===== src/rtl/s_mem_arbiter.sv =====
// Round-robin arbiter sharing the single-port S memory between several requesters.
// Define SMEM_ARB_LOCK_EN to let one requester hold the memory for an uninterrupted swap.
module s_mem_arbiter #(
    parameter int NUM_REQ = 3,
    parameter int ADDR_W  = 8,
    parameter int DATA_W  = 8
) (
    input  logic                      clk,
    input  logic                      reset_n,
    input  logic [NUM_REQ-1:0]        req,
    input  logic [NUM_REQ-1:0]        we,
    input  logic [NUM_REQ-1:0]        lock,
    input  logic [NUM_REQ*ADDR_W-1:0] addr,
    input  logic [NUM_REQ*DATA_W-1:0] wdata,
    output logic [NUM_REQ-1:0]        gnt,
    output logic [NUM_REQ-1:0]        rvalid,
    output logic [DATA_W-1:0]         rdata,
    output logic [ADDR_W-1:0]         mem_address,
    output logic [DATA_W-1:0]         mem_data,
    output logic                      mem_wren,
    input  logic [DATA_W-1:0]         mem_q
);

    localparam int IDX_W = $clog2(NUM_REQ);

    typedef logic [IDX_W-1:0] idx_t;

    typedef struct packed {
        logic valid;
        idx_t owner;
    } tag_t;

    idx_t ptr;
    idx_t win;
    idx_t cand;
    logic xfer;
    logic locked;
    idx_t lock_idx;
    tag_t tag_s1;
    tag_t tag_s2;

`ifdef SMEM_ARB_LOCK_EN
    logic lock_vld;
    idx_t lock_own;

    // Ownership is re-evaluated on every edge: only a locking transfer keeps or takes it.
    always_ff @(posedge clk or negedge reset_n) begin
        if (!reset_n) begin
            lock_vld <= 1'b0;
            lock_own <= '0;
        end else begin
            lock_vld <= xfer & lock[win];
            if (xfer) begin
                lock_own <= win;
            end
        end
    end

    // An owner that drops req releases the lock in the same cycle.
    assign locked   = lock_vld & req[lock_own];
    assign lock_idx = lock_own;
`else
    logic unused_lock;

    assign unused_lock = ^lock;
    assign locked      = 1'b0;
    assign lock_idx    = '0;
`endif

    always_comb begin
        // NOTE: every output of a combinational block gets a default first, otherwise a latch is inferred.
        gnt  = '0;
        xfer = 1'b0;
        win  = '0;
        cand = '0;
        if (locked) begin
            xfer = 1'b1;
            win  = lock_idx;
        end else begin
            for (int i = 0; i < NUM_REQ; i++) begin
                cand = idx_t'((int'(ptr) + i) % NUM_REQ);
                if (!xfer && req[cand]) begin
                    xfer = 1'b1;
                    win  = cand;
                end
            end
        end
        gnt[win] = xfer;
    end

    always_ff @(posedge clk or negedge reset_n) begin
        if (!reset_n) begin
            ptr         <= '0;
            mem_address <= '0;
            mem_data    <= '0;
            mem_wren    <= 1'b0;
            tag_s1      <= '0;
            tag_s2      <= '0;
            rvalid      <= '0;
            rdata       <= '0;
        end else begin
            // NOTE: sequential state uses non-blocking assignments so every register samples pre-edge values.
            mem_wren <= 1'b0;
            tag_s1   <= '0;
            if (xfer) begin
                ptr         <= (win == idx_t'(NUM_REQ - 1)) ? '0 : win + 1'b1;
                mem_address <= addr[win*ADDR_W +: ADDR_W];
                mem_data    <= wdata[win*DATA_W +: DATA_W];
                mem_wren    <= we[win];
                tag_s1      <= '{valid: ~we[win], owner: win};
            end
            // The RAM latches the address one cycle after the transfer and returns q one cycle later.
            tag_s2 <= tag_s1;
            rvalid <= '0;
            if (tag_s2.valid) begin
                rvalid[tag_s2.owner] <= 1'b1;
                rdata                <= mem_q;
            end
        end
    end

endmodule


===== config.mk =====
export PLATFORM = ihp-sg13g2
export DESIGN_NAME = s_mem_arbiter
export DESIGN_NICKNAME = d
export VERILOG_FILES = /design/src/rtl/s_mem_arbiter.sv
export SDC_FILE = /design/constraint.sdc
export NUM_CORES = 1
export LEC_CHECK = 0
export BUFFER_PORTS_ARGS = -buffer_cell sg13g2_buf_2
export CORE_UTILIZATION = 31
export CTS_BUF_LIST = sg13g2_buf_8
export DETAILED_ROUTE_END_ITERATION = 6
export PLACE_DENSITY = 0.57
export SKIP_CTS_REPAIR_TIMING = 1
export SYNTH_ARGS = -nofsm -noshare
export SYNTH_HDL_FRONTEND = slang
export SYNTH_SLANG_ARGS = --single-unit

===== constraint.sdc =====
create_clock -name clk -period 1.94 [get_ports clk]
set_clock_uncertainty 0.15 [all_clocks]
set_input_delay 0.291 -clock clk [delete_from_list [all_inputs] [get_ports clk]]
set_output_delay 0.291 -clock clk [all_outputs]
set_load 0.05 [all_outputs]

===== ihp-sg13g2_excerpts/config.mk =====
# Excerpt of ihp-sg13g2/config.mk
# A value set with ?= is a default, which the design's own settings replace.
export DONT_USE_CELLS += \
sg13g2_lgcp_1 \
sg13g2_sighold \
sg13g2_slgcp_1 \
sg13g2_dfrbp_2
export IO_PLACER_V ?= Metal2
export IO_PLACER_H ?= Metal3
export MIN_ROUTING_LAYER    ?= Metal2
export MAX_ROUTING_LAYER    ?= Metal5

===== ihp-sg13g2_excerpts/tech.lef =====
# Excerpt of ihp-sg13g2/lef/sg13g2_tech.lef
LAYER Metal1
  TYPE ROUTING ;
  DIRECTION HORIZONTAL ;
  PITCH 0.42 ;
  WIDTH 0.16 ;
END Metal1
LAYER Metal2
  TYPE ROUTING ;
  DIRECTION VERTICAL ;
  PITCH 0.48 ;
  WIDTH 0.20 ;
END Metal2
LAYER Metal3
  TYPE ROUTING ;
  DIRECTION HORIZONTAL ;
  PITCH 0.42 ;
  WIDTH 0.20 ;
END Metal3
LAYER Metal4
  TYPE ROUTING ;
  DIRECTION VERTICAL ;
  PITCH 0.48 ;
  WIDTH 0.20 ;
END Metal4
LAYER Metal5
  TYPE ROUTING ;
  DIRECTION HORIZONTAL ;
  PITCH 0.42 ;
  WIDTH 0.20 ;
END Metal5
# Excerpt of ihp-sg13g2/lef/sg13g2_stdcell.lef
SITE CoreSite
  CLASS CORE ;
  SIZE 0.48 BY 3.78 ;
END CoreSite

===== ihp-sg13g2_excerpts/setRC.tcl =====
# Excerpt of ihp-sg13g2/setRC.tcl
# kohm/um and pF/um, for estimates until the routed wires are extracted.
set_layer_rc -layer Metal2 -resistance 2.53519E-03 -capacitance 1.69121E-04
set_layer_rc -layer Metal3 -resistance 1.54329E-03 -capacitance 1.82832E-04
set_layer_rc -layer Metal4 -resistance 6.31424E-04 -capacitance 1.66454E-04
set_layer_rc -layer Metal5 -resistance 6.84051E-04 -capacitance 8.57431E-05
set_wire_rc -signal -resistance 2.07259E-03 -capacitance 1.73072E-04
set_wire_rc -clock -resistance 2.48603E-03 -capacitance 1.44812E-04

===== ihp-sg13g2_excerpts/cells.lib =====
/* An excerpt, not the whole library; the values are those that the flow read. It holds, for a
   selection of cell families, the type with the most instances after synthesis of the first run.
   Some cells of the worst setup path after layout of the first run are included. Some of that
   path's arcs have their delay table, in full. The other tables are samples, cut to their first
   index points. Everything else is left out. */
/* ihp-sg13g2/lib/sg13g2_stdcell_typ_1p20V_25C.lib */
library (sg13g2_stdcell_typ_1p20V_25C) {
  delay_model : table_lookup;
  capacitive_load_unit (1,pf);
  leakage_power_unit : "1pW";
  time_unit : "1ns";
  voltage_unit : "1V";
  input_threshold_pct_fall : 50;
  input_threshold_pct_rise : 50;
  nom_temperature : 25;
  nom_voltage : 1.2;
  output_threshold_pct_fall : 50;
  output_threshold_pct_rise : 50;
  slew_lower_threshold_pct_fall : 20;
  slew_lower_threshold_pct_rise : 20;
  slew_upper_threshold_pct_fall : 80;
  slew_upper_threshold_pct_rise : 80;
  operating_conditions (sg13g2_stdcell_typ_1p20V_25C) {
    process : 1;
    temperature : 25;
    voltage : 1.2;
  }
  power_lut_template (POWER_7x7ds1) {
    variable_1 : input_transition_time;
    variable_2 : total_output_net_capacitance;
  }
  lu_table_template (TIMING_DELAY_7x7ds1) {
    variable_1 : input_net_transition;
    variable_2 : total_output_net_capacitance;
  }
  power_lut_template (passive_POWER_7x1ds1) {
    variable_1 : input_transition_time;
  }
  cell (sg13g2_buf_2) {
    area : 9.072;
    pin (X) {
      direction : "output";
      function : "A";
      timing () {
        related_pin : "A";
        timing_sense : positive_unate;
        timing_type : combinational;
        cell_rise (TIMING_DELAY_7x7ds1) {
          index_1 ("0.0186, 0.0966, 0.174, 0.3294, 0.6408, 1.263, 2.5074");
          index_2 ("0.001, 0.0468, 0.078, 0.1296, 0.216, 0.36, 0.6");
          values ( \
            "0.0560683, 0.126202, 0.169967, 0.241918, 0.362315, 0.562233, 0.895548", \
            "0.0935084, 0.164723, 0.20844, 0.280341, 0.400506, 0.601202, 0.934418", \
            "0.117733, 0.190429, 0.234213, 0.306203, 0.42641, 0.626761, 0.960431", \
            "0.152792, 0.229717, 0.272788, 0.344359, 0.46425, 0.664215, 0.997503", \
            "0.200937, 0.287749, 0.330368, 0.401223, 0.520785, 0.719891, 1.05289", \
            "0.26609, 0.368462, 0.411913, 0.48229, 0.601108, 0.800279, 1.13212", \
            "0.354724, 0.48041, 0.528316, 0.600564, 0.719995, 0.917843, 1.24889" \
          );
        }
      }
    }
    pin (A) {
      direction : "input";
      capacitance : 0.00261926;
      rise_capacitance : 0.002663;
      fall_capacitance : 0.00257552;
    }
  }
  cell (sg13g2_dfrbpq_1) {
    area : 48.9888;
    cell_leakage_power : 510.516;
    pin (Q) {
      direction : "output";
      function : "IQ";
    }
    pin (CLK) {
      direction : "input";
      capacitance : 0.00276968;
      rise_capacitance : 0.00296935;
      fall_capacitance : 0.00253673;
      internal_power () {
        rise_power (passive_POWER_7x1ds1) {
          index_1 ("0.0186, 0.0966, 0.174");
          values ( \
            "0.0110468, 0.0106605, 0.0106869" \
          );
        }
      }
    }
    pin (D) {
      direction : "input";
      capacitance : 0.00141962;
      rise_capacitance : 0.00140953;
      fall_capacitance : 0.00142972;
    }
    pin (RESET_B) {
      direction : "input";
      capacitance : 0.00508666;
      rise_capacitance : 0.00509659;
      fall_capacitance : 0.00507838;
    }
    ff (IQ,IQN) {
      clear : "RESET_B'";
      clocked_on : "CLK";
      next_state : "D";
    }
  }
  cell (sg13g2_inv_1) {
    area : 5.4432;
    cell_leakage_power : 63.0032;
    pin (Y) {
      direction : "output";
      function : "!(A)";
      internal_power () {
        related_pin : "A";
        rise_power (POWER_7x7ds1) {
          index_1 ("0.0186, 0.0966");
          index_2 ("0.001, 0.0234");
          values ( \
            "0.00151837, 0.00195253", \
            "0.00151792, 0.00171085" \
          );
        }
      }
    }
    pin (A) {
      direction : "input";
      capacitance : 0.00286745;
      rise_capacitance : 0.0029192;
      fall_capacitance : 0.00281571;
    }
  }
  cell (sg13g2_nand2b_1) {
    area : 9.072;
    pin (Y) {
      direction : "output";
      function : "!(!A_N*B)";
      timing () {
        related_pin : "B";
        timing_sense : negative_unate;
        timing_type : combinational;
        cell_fall (TIMING_DELAY_7x7ds1) {
          index_1 ("0.0186, 0.0966, 0.174, 0.3294, 0.6408, 1.263, 2.5074");
          index_2 ("0.001, 0.0234, 0.039, 0.0648, 0.108, 0.18, 0.3");
          values ( \
            "0.0378554, 0.132506, 0.196462, 0.302053, 0.478916, 0.773413, 1.26427", \
            "0.0611691, 0.167966, 0.232847, 0.338875, 0.515902, 0.81089, 1.30158", \
            "0.0754259, 0.198831, 0.266945, 0.37446, 0.551809, 0.846785, 1.33795", \
            "0.0940075, 0.24977, 0.326231, 0.441276, 0.622631, 0.918241, 1.40941", \
            "0.118875, 0.329258, 0.423382, 0.556032, 0.754215, 1.0608, 1.55492", \
            "0.15409, 0.447406, 0.570418, 0.737968, 0.97323, 1.31611, 1.83709", \
            "0.205912, 0.609021, 0.783527, 1.00924, 1.31097, 1.72908, 2.32408" \
          );
        }
      }
    }
    pin (A_N) {
      direction : "input";
      capacitance : 0.00224218;
      rise_capacitance : 0.0022721;
      fall_capacitance : 0.00221226;
    }
    pin (B) {
      direction : "input";
      capacitance : 0.00302537;
      rise_capacitance : 0.00314371;
      fall_capacitance : 0.00290704;
    }
  }
  cell (sg13g2_o21ai_1) {
    area : 9.072;
    cell_leakage_power : 126.64;
    pin (Y) {
      direction : "output";
      function : "!((A1+A2)*B1)";
    }
    pin (A1) {
      direction : "input";
      capacitance : 0.00337155;
      rise_capacitance : 0.00346418;
      fall_capacitance : 0.00327892;
    }
    pin (A2) {
      direction : "input";
      capacitance : 0.0033406;
      rise_capacitance : 0.00352754;
      fall_capacitance : 0.00315366;
    }
    pin (B1) {
      direction : "input";
      capacitance : 0.00320963;
      rise_capacitance : 0.00329962;
      fall_capacitance : 0.00311964;
    }
  }
}

After elaboration in Yosys (flattened, before gate mapping)
Cells that the tools add are included.
- input port bits: 67
- logic and storage cells: 56
- output and inout bits: 31
- register bits: 36
- add/sub/neg operators: 3
- bitwise gates (word level): 2
- eq/ne operators: 1
- reductions and logical operators: 6
- magnitude comparators: 7
- divide/modulo/power cells: 3
- mux-type cells: 22
- shift-type cells: 2
- operators by type and width (cell ; number):
    32-bit by 3-bit remainder unit with 32-bit output (second input constant) ; 2
    24-bit by 6-bit variable part select with 8-bit output ; 2
    3-bit by 3-bit remainder unit with 32-bit output (second input constant) ; 1
    2-bit by 3-bit < comparator with 1-bit output (second input constant) ; 5
    1-bit 2-to-1 mux ; 10
    1-bit binary-select mux with 2-bit select ; 4
    2-bit 2-to-1 mux ; 4
    3-bit 2-to-1 mux ; 2
    1-bit demux with 2-bit select ; 2
    2-bit by 1-bit greater-or-equal comparator with 1-bit output (second input constant) ; 2
    1-bit logical AND ; 4
    2-bit by 1-bit adder with 3-bit output (second input constant) ; 1
    2-bit by 2-bit adder with 3-bit output (second input constant) ; 1
    3-bit bitwise AND ; 1
    2-bit by 1-bit adder with 2-bit output (second input constant) ; 1
    2-bit equality test (second input constant) ; 1
    1-bit logical NOT ; 2
    1-bit inverter ; 1

Longest topological paths before layout
Gate-level depths: netlist of the first run.
- depth after elaboration: 15
- mapped depth: 6
- depth with buffers taken out: 4

Worst setup path after synthesis of the first run
Ideal clock, no wire load.
- kind: flip-flop to output port
- start: register ptr[1]
- end: output port gnt[0]
- data arrival time: 1.020 ns
- buffers on the path: 2
- required time: 1.499 ns
- slack: 0.479 ns
- cell stages (with the launch flop): 7
- cells stage by stage: dfrbpq_1 > nand2b_1 > o21ai_1 > a21o_1 > buf_2 > buf_2 > nor2_1
- cells in the longest elaborated chain, start to end: 15
- elaborated cells on any way between the ends: 27
- RTL lines (what ; RTL line ; source):
    start: declaration ; 33 ; idx_t ptr;
    start signal: assignment ; 106 ; ptr <= (win == idx_t'(NUM_REQ - 1)) ? '0 : win + 1'b1;
    branches (longest 14 deep; another with 32-bit by 3-bit remainder unit with 32-bit output) ; n/a ;
    3-bit bitwise AND (no line) (*) ; n/a ;
    end: declaration ; 15 ; output logic [NUM_REQ-1:0] gnt,
Mark *: on every way between the ends. The select of a mux whose other input is x is not followed.

Worst setup path after layout of the first run
- start: register ptr[1]
- end: output port gnt[2]
The elaborated chain is that of the path after synthesis.

Use of the excerpt's cells after synthesis of the first run
- cells by type (cell ; number ; area (um2)):
    inv_1 ; 38 ; 206.8
    dfrbpq_1 ; 36 ; 1763.6
    o21ai_1 ; 19 ; 172.4
    buf_2 ; 6 ; 54.4
    nand2b_1 ; 3 ; 27.2
    other types (18) ; 65 ; 944.7
    all cells ; 167 ; 3169.2

Cell delays on the worst setup path of the routed design of the first run
Loads are pin plus wire capacitance. Wire resistance can move a delay away from a plain table lookup.
- kind: flip-flop to output port
- launch clock arrival: 0.1688 ns
- arcs (cell ; timing arc ; edge in and out ; input wire delay (ns) ; slew at the input (ns) ; fanout ; load capacitance (pF) ; arc delay (ns)):
    dfrbpq_1 ; CLK->Q ; rise->rise ; 0.0000 ; 0.0262 ; 7 ; 0.0293 ; 0.2414
    nand2b_1 ; B->Y ; rise->fall ; 0.0004 ; 0.1244 ; 2 ; 0.0088 ; 0.1056
    a221oi_1 ; A2->Y ; fall->rise ; 0.0000 ; 0.0723 ; 7 ; 0.0343 ; 0.4353
    buf_2 ; A->X ; rise->rise ; 0.0006 ; 0.4763 ; 1 ; 0.0523 ; 0.2643
- data arrival time: 1.2169 ns
- required time: 1.4990 ns
- slack: 0.2821 ns

==> metrics.txt, run 1 <==
status=complete, no violations; H-tree Lvls=3; Synth warnings=1; Worst Path Max Fanout=7; Clk pwr share=23.7%; die width=between 100 and 150 um; Buffers on Ports=94; layout cell share with drive strength beyond 1=39.7%; slew margin rel.=81.0%; Num CTS Buffers=9; switching power as a share of total power=25.6%; Placeable Area=9910 sq um; critical path class=reg -> out; Total Routed Length=about 7300 um; Avg Vias per Cell=5.12; max-cap violations=0; critical path arrival=1220 ps; Worst path max stage delay=around 440 ps; Die H=136 um; critical path endpoint category=primary output; Syn Inst Count=~170; initial DRC count=59; Slew @ Worst Pin=476 ps; Net Count, Synth=~230; crit path max-delay cell type=a221oi_1; RD Place Congestion=roughly 0.52; worst reg-to-reg setup slack=430 ps; dominant cell type by area after synthesis=dfrbpq_1; final worst path period need=1660 ps; Fin Setup TNS=0 ps; Area Overhead vs Synth=33.9%; synth unique cells=23; max-fanout violation count=0; Residual DRC=0; Antenna Cells=0; cell chain of the critical path=nand2b_1 -> a221oi_1 -> buf_2; Final Cycle Share=85.5%; Switch Pwr=596 uW; Rows=26; Mean Syn Cell Area=~19 sq um; FF+latch count, synth=36; sequential area share after synthesis=55.6%; Final setup viols=0; Reg power frac=between 50% and 60%; Peak supply drop=around 4200 uV; GRT Util Overall=5.46%; final antenna-violating net count=0; P_int=1.73 mW; n_taps=0; Clock Sink Count=36; Root Driver=buf_8; Tot Pwr=2.33 mW; CTS Buffer Depth=2; largest cells by area after synthesis=dfrbpq_1 56%, mux2_1 10%, inv_1 6.5%; pwr/cell area=548 nW/um^2; pin count of the biggest net entering global routing=9; Largest delay share family, worst path=compound AO/OA/AOI/OAI gates; Clock Latency Late Sink=170 ps; fmax=603 MHz; Required @ worst endpoint=1500 ps; Leak=377 nW; initial antenna violation count=0; max-slew violation count=0; first-pass GRT wire length=10600 um; crit start category=register; DP HPWL=slightly below 6000 um; router iterations before antenna repair=4; Syn Std Cell Area=3170 sq um; Avg WL per Cell=25.8 um; Clock transition at path regs=30 ps; worst min path class=reg -> reg; TritonCTS clock tree=built; IO Count=98; Buf+Inv Stages, Crit Path=1; grt total ovfl=0; unrepaired setup endpoints after global routing=no; Hold Vio Cnt, Final=0; via count=1445; die footprint=between 15000 and 20000 sq um; Starting Density=32.0%; Combinational Power Share=23.9%; final net count=347; vias in the first global route=1572; share of the synthesized area in the top cell type=between 50% and 60%
## routing by layer
layer   up-vias  global-route usage, %  wire length (um)
Metal2      620                   14.0              4040
Metal3        6                   8.39              3150
Metal4        0                  0.127                96
Metal5        -                      0                 0
Metal1      819                      -                 -
## synthesized netlist by cell type
| cell type | n |
|---|---|
| nand3_1 | 1 |
| mux2_2 | 6 |
| nand2_1 | 1 |
| a21oi_2 | 1 |
| and2_1 | 2 |
| buf_1 | 1 |
| buf_16 | 1 |
| buf_4 | 1 |
| mux2_1 | 18 |
| o21ai_1 | 19 |
| buf_2 | 6 |
| nor2_1 | 2 |
| nand3b_1 | 1 |
| a21o_1 | 4 |
| a221oi_1 | 3 |
| inv_1 | 38 |
| nor3_1 | 4 |
| dfrbpq_1 | 36 |
| xnor2_1 | 1 |
| buf_8 | 1 |
| a22oi_1 | 16 |
| nand2b_1 | 3 |
| and3_1 | 1 |
## power groups by stage
stage	combinational (mW)	clock (mW)	sequential [mW]
final	0.556	0.551	1.22
after global routing	0.594	0.595	1.23
after CTS	0.564	0.563	1.22
after detailed placement	0.563	0	1.22
after global placement	0.561	0	1.22
after floorplan	0.197	0	1.41
## layout make-up
class	instances	area [sq um]
Clock buffer	9	212
Clock inverter	4	21.8
Sequential cell	36	1760
Multi-Input combinational cell	83	1050
Inverter	38	207
Timing Repair Buffer	112	987
Fill cell	623	5660
## worst reg2reg max path, delay by kind of cell (launching register included)
kind	cells	stage delay, ps
buf+inv	1	280
simple gates	1	110
flops	1	240
compound gates	3	620
## cell families after synthesis
group | count (synthesis) | synth area share [%]
XOR/XNOR | 1 | 0.458
buffers and inverters | 48 | 11.1
AND/OR/NAND/NOR | 15 | 4.35
multiplexers | 24 | 14.1
flip-flops | 36 | 55.6
AO/OA/AOI/OAI | 43 | 14.4
## sequential cells by signal, indices dropped and copies added (netlist names)
| name | flops |
|---|---|
| mem_address | 8 |
| mem_data | 8 |
| tag_s1 | 3 |
| tag_s2 | 3 |
| ptr | 2 |
| rvalid | 3 |
| mem_wren | 1 |
| rdata | 8 |
## path summary, 6_finish.rpt
| kind | depth (start not counted) | end | from |
|---|---|---|---|
| min | 0 | tag_s2[0]$_DFF_PN0_ | tag_s1[0]$_DFF_PN0_ |
| max | 3 | gnt[2] | ptr[1]$_DFFE_PN0P_ |
| min in group asynchronous | 1 | rvalid[2]$_DFF_PN0_ | reset_n |
| min reg2reg | 0 | tag_s2[0]$_DFF_PN0_ | tag_s1[0]$_DFF_PN0_ |
| max in group asynchronous | 2 | mem_data[5]$_DFFE_PN0P_ | reset_n |
| max reg2reg | 5 | mem_data[7]$_DFFE_PN0P_ | ptr[1]$_DFFE_PN0P_ |
## placed cells by master (no fill, tap or decap), drive strengths merged
| cell | instances |
|---|---|
| and3 | 1 |
| nand2 | 1 |
| xnor2 | 1 |
| buf | 121 |
| a221oi | 3 |
| nand3b | 1 |
| nor3 | 4 |
| nand2b | 3 |
| o21ai | 19 |
| mux2 | 24 |
| dfrbpq | 36 |
| nand3 | 1 |
| inv | 42 |
| nor2 | 2 |
| a22oi | 16 |
| a21oi | 1 |
| and2 | 2 |
| a21o | 4 |
## per-stage QoR
stage	utilization, %	cells	setup WS [ps]	hold slack [ps]	cell area [sq um]
after detailed placement	40.5	269	308	34.2	4010
after floorplan	-	167	479	33.6	3170
after CTS	42.9	282	239	39.4	4250
final	42.9	282	282	39.4	4250
after global placement	40.5	269	353	34.3	4010
after global routing	42.9	282	137	38.4	4250
(Power assumes the default switching activity.)
==> run 2, diff against run 1 <==
CTS_BUF_LIST = sg13g2_buf_4   (was sg13g2_buf_8)
CTS_CLUSTER_SIZE = 4   (was unset)
GPL_TIMING_DRIVEN = 0   (was unset)
==> run 2 against run 1 <==
Net effect:
- non-clock buffer count increased by 9
- die area unchanged
- wire length increased by 7.4%
- core utilization increased by 0.59 points
- register-to-register slack got worse by 50 ps
- critical path depth increased by 5
- cell count increased by 3.2%
- critical path type unchanged
- largest cell class unchanged
- largest power group unchanged
==> metrics.txt, run 2 (same netlist as run 1, synthesis figures left out) <==
critical path class=reg -> out; largest registers=mem_address: 8 flops, mem_data: 8 flops, rdata: 8 flops; Area Overhead vs Synth=35.8%; Final setup viols=0; CTS Buffer Depth=2; worst reg-to-reg setup slack=around 380 ps; Util after Layout=43.4%; final net count=356; Die H=about 140 um; grt total ovfl=0; vias in the first global route=1700; Root Driver=buf_4; final antenna-violating net count=0; TritonCTS clock tree=built; switching power as a share of total power=26.8%; H-tree Lvls=3; critical path endpoint category=primary output; max-slew violation count=0; fillers=around 620; R2R cell count=7; Reg area=1760 sq um; via count=1542; crit path from=ptr[1]$_DFFE_PN0P_; Clock Latency Late Sink=220 ps; critical path arrival=1340 ps; Leak=374 nW; Peak supply drop=approximately 3400 uV; worst min path class=reg -> reg; Residual DRC=0; Fin Setup TNS=0 ps; fmax=562 MHz; Avg Vias per Cell=5.30; pin count of the biggest net entering global routing=9; Buffers on Ports=94; Tot Pwr=between 2 and 2.5 mW; Num CTS Buffers=9; crit start category=register; Clock transition at path regs=40 ps; GRT Util Overall=5.84%; initial antenna violation count=0; layout cell share with drive strength beyond 1=41.9%; Multi-input gate area=1050 sq um; Required @ worst endpoint=~1500 ps; most common cell after layout, fill and taps aside=buf_2; Hold Vio Cnt, Final=0; die width=136 um; initial DRC count=72; Worst Path Max Fanout=8; Placeable Area=9910 sq um; die footprint=between 15000 and 20000 sq um; n_taps=0; first-pass GRT wire length=between 10000 and 15000 um; status=complete, no violations; P_int=1.58 mW; min-delay src=tag_s1[1]$_DFF_PN0_; Switch Pwr=577 uW; Clk pwr share=16.5%; router iterations before antenna repair=4; unrepaired setup endpoints after global routing=no; pwr/cell area=approximately 500 nW/um^2; Total Routed Length=7830 um; Rows=26; max-fanout violation count=0; Clock Sink Count=36; Antenna Cells=0; IO Count=98; hold-critical path depth=0; Reg power frac=~56%; slew margin rel.=roughly nine tenths; Starting Density=32.0%; DP HPWL=6380 um; Avg WL per Cell=26.9 um; Slew @ Worst Pin=242 ps; Combinational Power Share=around 27%; RD Place Congestion=0.517; placed inst area=4120 sq um; final instance area=around 4300 sq um; final worst path period need=1780 ps; most frequent cells in the layout=103 x buf_2, 42 x inv_1, 36 x dfrbpq_1; Final Cycle Share=91.7%; max-cap violations=0; RR Startpoint=ptr[1]$_DFFE_PN0P_
==> run 2: changes by cell type in the layout (fill, tap and decap cells not counted) <==
cell and delta:
buf_16 +1, buf_4 +10, buf_1 -1, buf_2 +7, buf_8 -8
==> run 2: critical path: stages, from the launching register on <==
cell      delay (ps)
dfrbpq_1         230
nand2b_1         100
o21ai_1           80
a21o_1           110
buf_2            120
buf_2            120
buf_2            140
nor2_1            50
buf_2            140
==> run 2: worst paths after layout <==
kind | endpoint
worst max-delay path | gnt[0]
worst min-delay path | tag_s2[1]$_DFF_PN0_
worst max register to register | mem_address[0]$_DFFE_PN0P_
worst min register to register | tag_s2[1]$_DFF_PN0_
max in group asynchronous | mem_data[0]$_DFFE_PN0P_
min in group asynchronous | rdata[6]$_DFFE_PN0P_
==> run 2: routing by layer <==
layer / track usage (%) / vias up / wire length, um
Metal1: - / 836 / -
Metal4: 0 / 3 / 65
Metal5: 0 / - / 30
Metal2: 14.4 / 693 / 4280
Metal3: 9.51 / 10 / 3460
==> run 2: final cells by class <==
type                            instances  share of cell area [%]
Clock buffer                            9                    3.04
Multi-Input combinational cell         83                    24.5
Timing Repair Buffer                  111                    22.8
Buffer                                 10                    3.37
Clock inverter                          4                   0.506
Sequential cell                        36                    41.0
Inverter                               38                    4.81
==> run 2: power groups by stage <==
| stage | logic [mW] | registers (mW) | clock network, mW |
|---|---|---|---|
| final | 0.587 | 1.21 | 0.356 |
| after global routing | 0.629 | 1.23 | 0.405 |
| after CTS | 0.593 | 1.21 | 0.373 |
| after detailed placement | 0.592 | 1.22 | 0 |
| after global placement | 0.577 | 1.22 | 0 |
| after floorplan | 0.197 | 1.41 | 0 |
==> run 2: metrics by stage <==
stage	instances	worst slack, ps	hold slack [ps]
2_1_floorplan	167	479	33.6
3_3_place_gp	261	394	33.8
3_5_place_dp	275	204	34.2
4_1_cts	288	37.7	50.0
5_1_grt	291	29.6	57.6
6_report	291	161	48.7
==> run 3, diff against run 2 <==
ABC_AREA = 1   (was unset)
GPL_ROUTABILITY_DRIVEN = 0   (was unset)
PLACE_DENSITY = 0.56   (was 0.57)
clock period = 1.79 ns   (was 1.94 ns; I/O delays follow)
==> run 3 against run 2 <==
Net effect:
- die area increased by 6.0%
- critical endpoint unchanged
- sequential power increased by 44%
- synthesized cell count increased by 40%
- hold slack improved by 2.9 ps
- the flow now finishes with violations (setup timing)
- count of clock-buffer cells in the layout unchanged
==> metrics.txt, run 3 <==
status=finished with violations; Synth warnings=1; critical path class=reg -> out; Antenna Cells=0; max-slew violation count=0; pin count of the biggest net entering global routing=9; fmax=519 MHz; Clock Sink Count=36; Rows=27; Syn Std Cell Area=between 3000 and 4000 sq um; fillers=691; Residual DRC=0; TritonCTS clock tree=built; FF+latch count, synth=36; Slew @ Worst Pin=272 ps; pre-CTS WS=-362 ps; Peak supply drop=around 5700 uV; Avg Vias per Cell=5.15; Metal4 routed WL=60 um; critical path endpoint category=primary output; DR WL Metal3=4550 um; GRT Util Overall=under 10%; synth unique cells=22; initial DRC count=99; layout cell share with drive strength beyond 1=34.7%; final instance area=5060 sq um; worst min path class=reg -> reg; Clock Latency Late Sink=230 ps; Starting Density=between 30% and 40%; n_taps=0; crit path max-delay cell type=dfrbpq_2; cell chain of the critical path=xor2_1 -> buf_1 -> buf_1 -> nor2_1 -> nor2b_2 -> nor2b_2 -> buf_8 -> nand2_2 -> buf_8 -> nor2_2 -> nand2_2 -> inv_2 -> buf_8; Worst Path Max Fanout=7; via count=2036; largest registers=mem_address: 8 flops, mem_data: 8 flops, rdata: 8 flops; Final Cycle Share=108%; Post-synth top cells=40 x inv_1, 37 x nand3_1, 36 x dfrbpq_1; max-cap violations=0; Min Hold Slack=51.6 ps; Largest delay share family, worst path=buffers and inverters; final net count=460; max-fanout violation count=0; Main synth FF type=dfrbpq_1; wl on Metal2=5260 um; Net Count, Synth=300; Tot Pwr=4.54 mW; share of the synthesized area in the top cell type=between 50% and 60%; placed inst area=4430 sq um; Root Driver=buf_4; Clock transition at path regs=50 ps; die footprint=roughly 20000 sq um; router iterations before antenna repair=4; critical path arrival=1510 ps; Hold Vio Cnt, Final=0; Buf+Inv Stages, Crit Path=6; sequential area share after synthesis=51.5%; Die H=140 um; Mean Syn Cell Area=between 10 and 15 sq um; Syn Inst Count=around 230; most common cell in the netlist=inv_1; Area Overhead vs Synth=47.5%; Worst path most repeated cell=buf_8; H-tree Lvls=3; initial antenna violation count=0; most common cell after layout, fill and taps aside=buf_2; failing checks=setup timing; Leak=375 nW; final antenna-violating net count=0; Worst Setup Slack, final=-137 ps; Placeable Area=10700 sq um; IO Count=98; DP HPWL=between 7000 and 8000 um; Total Routed Length=~10000 um; slew margin rel.=89.1%; Final setup viols=3; Avg WL per Cell=25.0 um; Worst path max stage delay=~220 ps; CTS Buffer Depth=2; Buffers on Ports=94; crit start category=register; grt total ovfl=0; unrepaired setup endpoints after global routing=yes; Num CTS Buffers=9; final worst path period need=1930 ps; die width=140 um; largest cells by area after synthesis=dfrbpq_1 51%, nand3_1 9.8%, a21oi_1 9.0%; Required @ worst endpoint=1370 ps; first-pass GRT wire length=approximately 14000 um; Util after Layout=47.3%; most frequent cells in the layout=98 x buf_2, 48 x buf_1, 43 x inv_1; pwr/cell area=899 nW/um^2; dominant cell type by area after synthesis=dfrbpq_1; vias in the first global route=between 2000 and 2500
==> run 3: final timing paths <==
| kind | slack [ps] | startpoint | depth (start not counted) | end |
|---|---|---|---|---|
| worst max-delay path | -140 | ptr[1]$_DFFE_PN0P_ | 13 | gnt[0] |
| worst min-delay path | 50 | tag_s1[2]$_DFF_PN0_ | 0 | tag_s2[2]$_DFF_PN0_ |
| worst max register to register | -130 | ptr[1]$_DFFE_PN0P_ | 19 | mem_data[3]$_DFFE_PN0P_ |
| worst min register to register | 50 | tag_s1[2]$_DFF_PN0_ | 0 | tag_s2[2]$_DFF_PN0_ |
| max in group asynchronous | 940 | reset_n | 3 | mem_wren$_DFF_PN0_ |
| min in group asynchronous | 240 | reset_n | 2 | tag_s2[2]$_DFF_PN0_ |
==> run 3: through the flow <==
| step | instances | setup TNS (ps) |
|---|---|---|
| after floorplan | 233 | 0 |
| after global placement | 327 | -1.87 |
| after detailed placement | 347 | -2260 |
| after CTS | 360 | -3100 |
| after global routing | 395 | -1020 |
| final | 395 | -392 |
==> run 3: metal layers <==
metal | vias to the layer above | share of wire, % | global-route usage [%]
Metal1 | 1098 | - | -
Metal2 | 916 | 53 | 16.1
Metal3 | 22 | 46 | 11.2
Metal4 | 0 | 0.61 | 0
Metal5 | - | 0 | 0
==> run 3: area by class of cell <==
| class | count | area [sq um] | area share [%] |
|---|---|---|---|
| Buffer | 8 | 76.2 | 1.51 |
| Clock buffer | 9 | 131 | 2.58 |
| Clock inverter | 4 | 21.8 | 0.431 |
| Inverter | 42 | 234 | 4.63 |
| Multi-Input combinational cell | 144 | 1340 | 26.5 |
| Sequential cell | 36 | 1770 | 34.9 |
| Timing Repair Buffer | 152 | 1490 | 29.4 |
==> run 3: worst register-to-register path: cells and delay by family (launching register included) <==
| kind | cells | stage delay [ps] |
|---|---|---|
| buffers and inverters | 12 | 900 |
| AOI/OAI and AO/OA | 1 | 50 |
| DFF | 1 | 220 |
| and+or+nand+nor | 5 | 300 |
| xor gates and xnor gates | 1 | 170 |
==> run 3: kinds of logic after synthesis <==
family / share of synthesized area [%]
simple gates: 24.0
buf+inv: 10.2
flops: 51.5
compound gates: 9.26
mux: 4.24
xor+xnor: 0.847
==> run 3: power by group <==
part | switching [mW] | internal, mW
clock | 0.201 | 0.191
combinational | 1.37 | 1.04
sequential | 0.110 | 1.63
total | 1.68 | 2.86
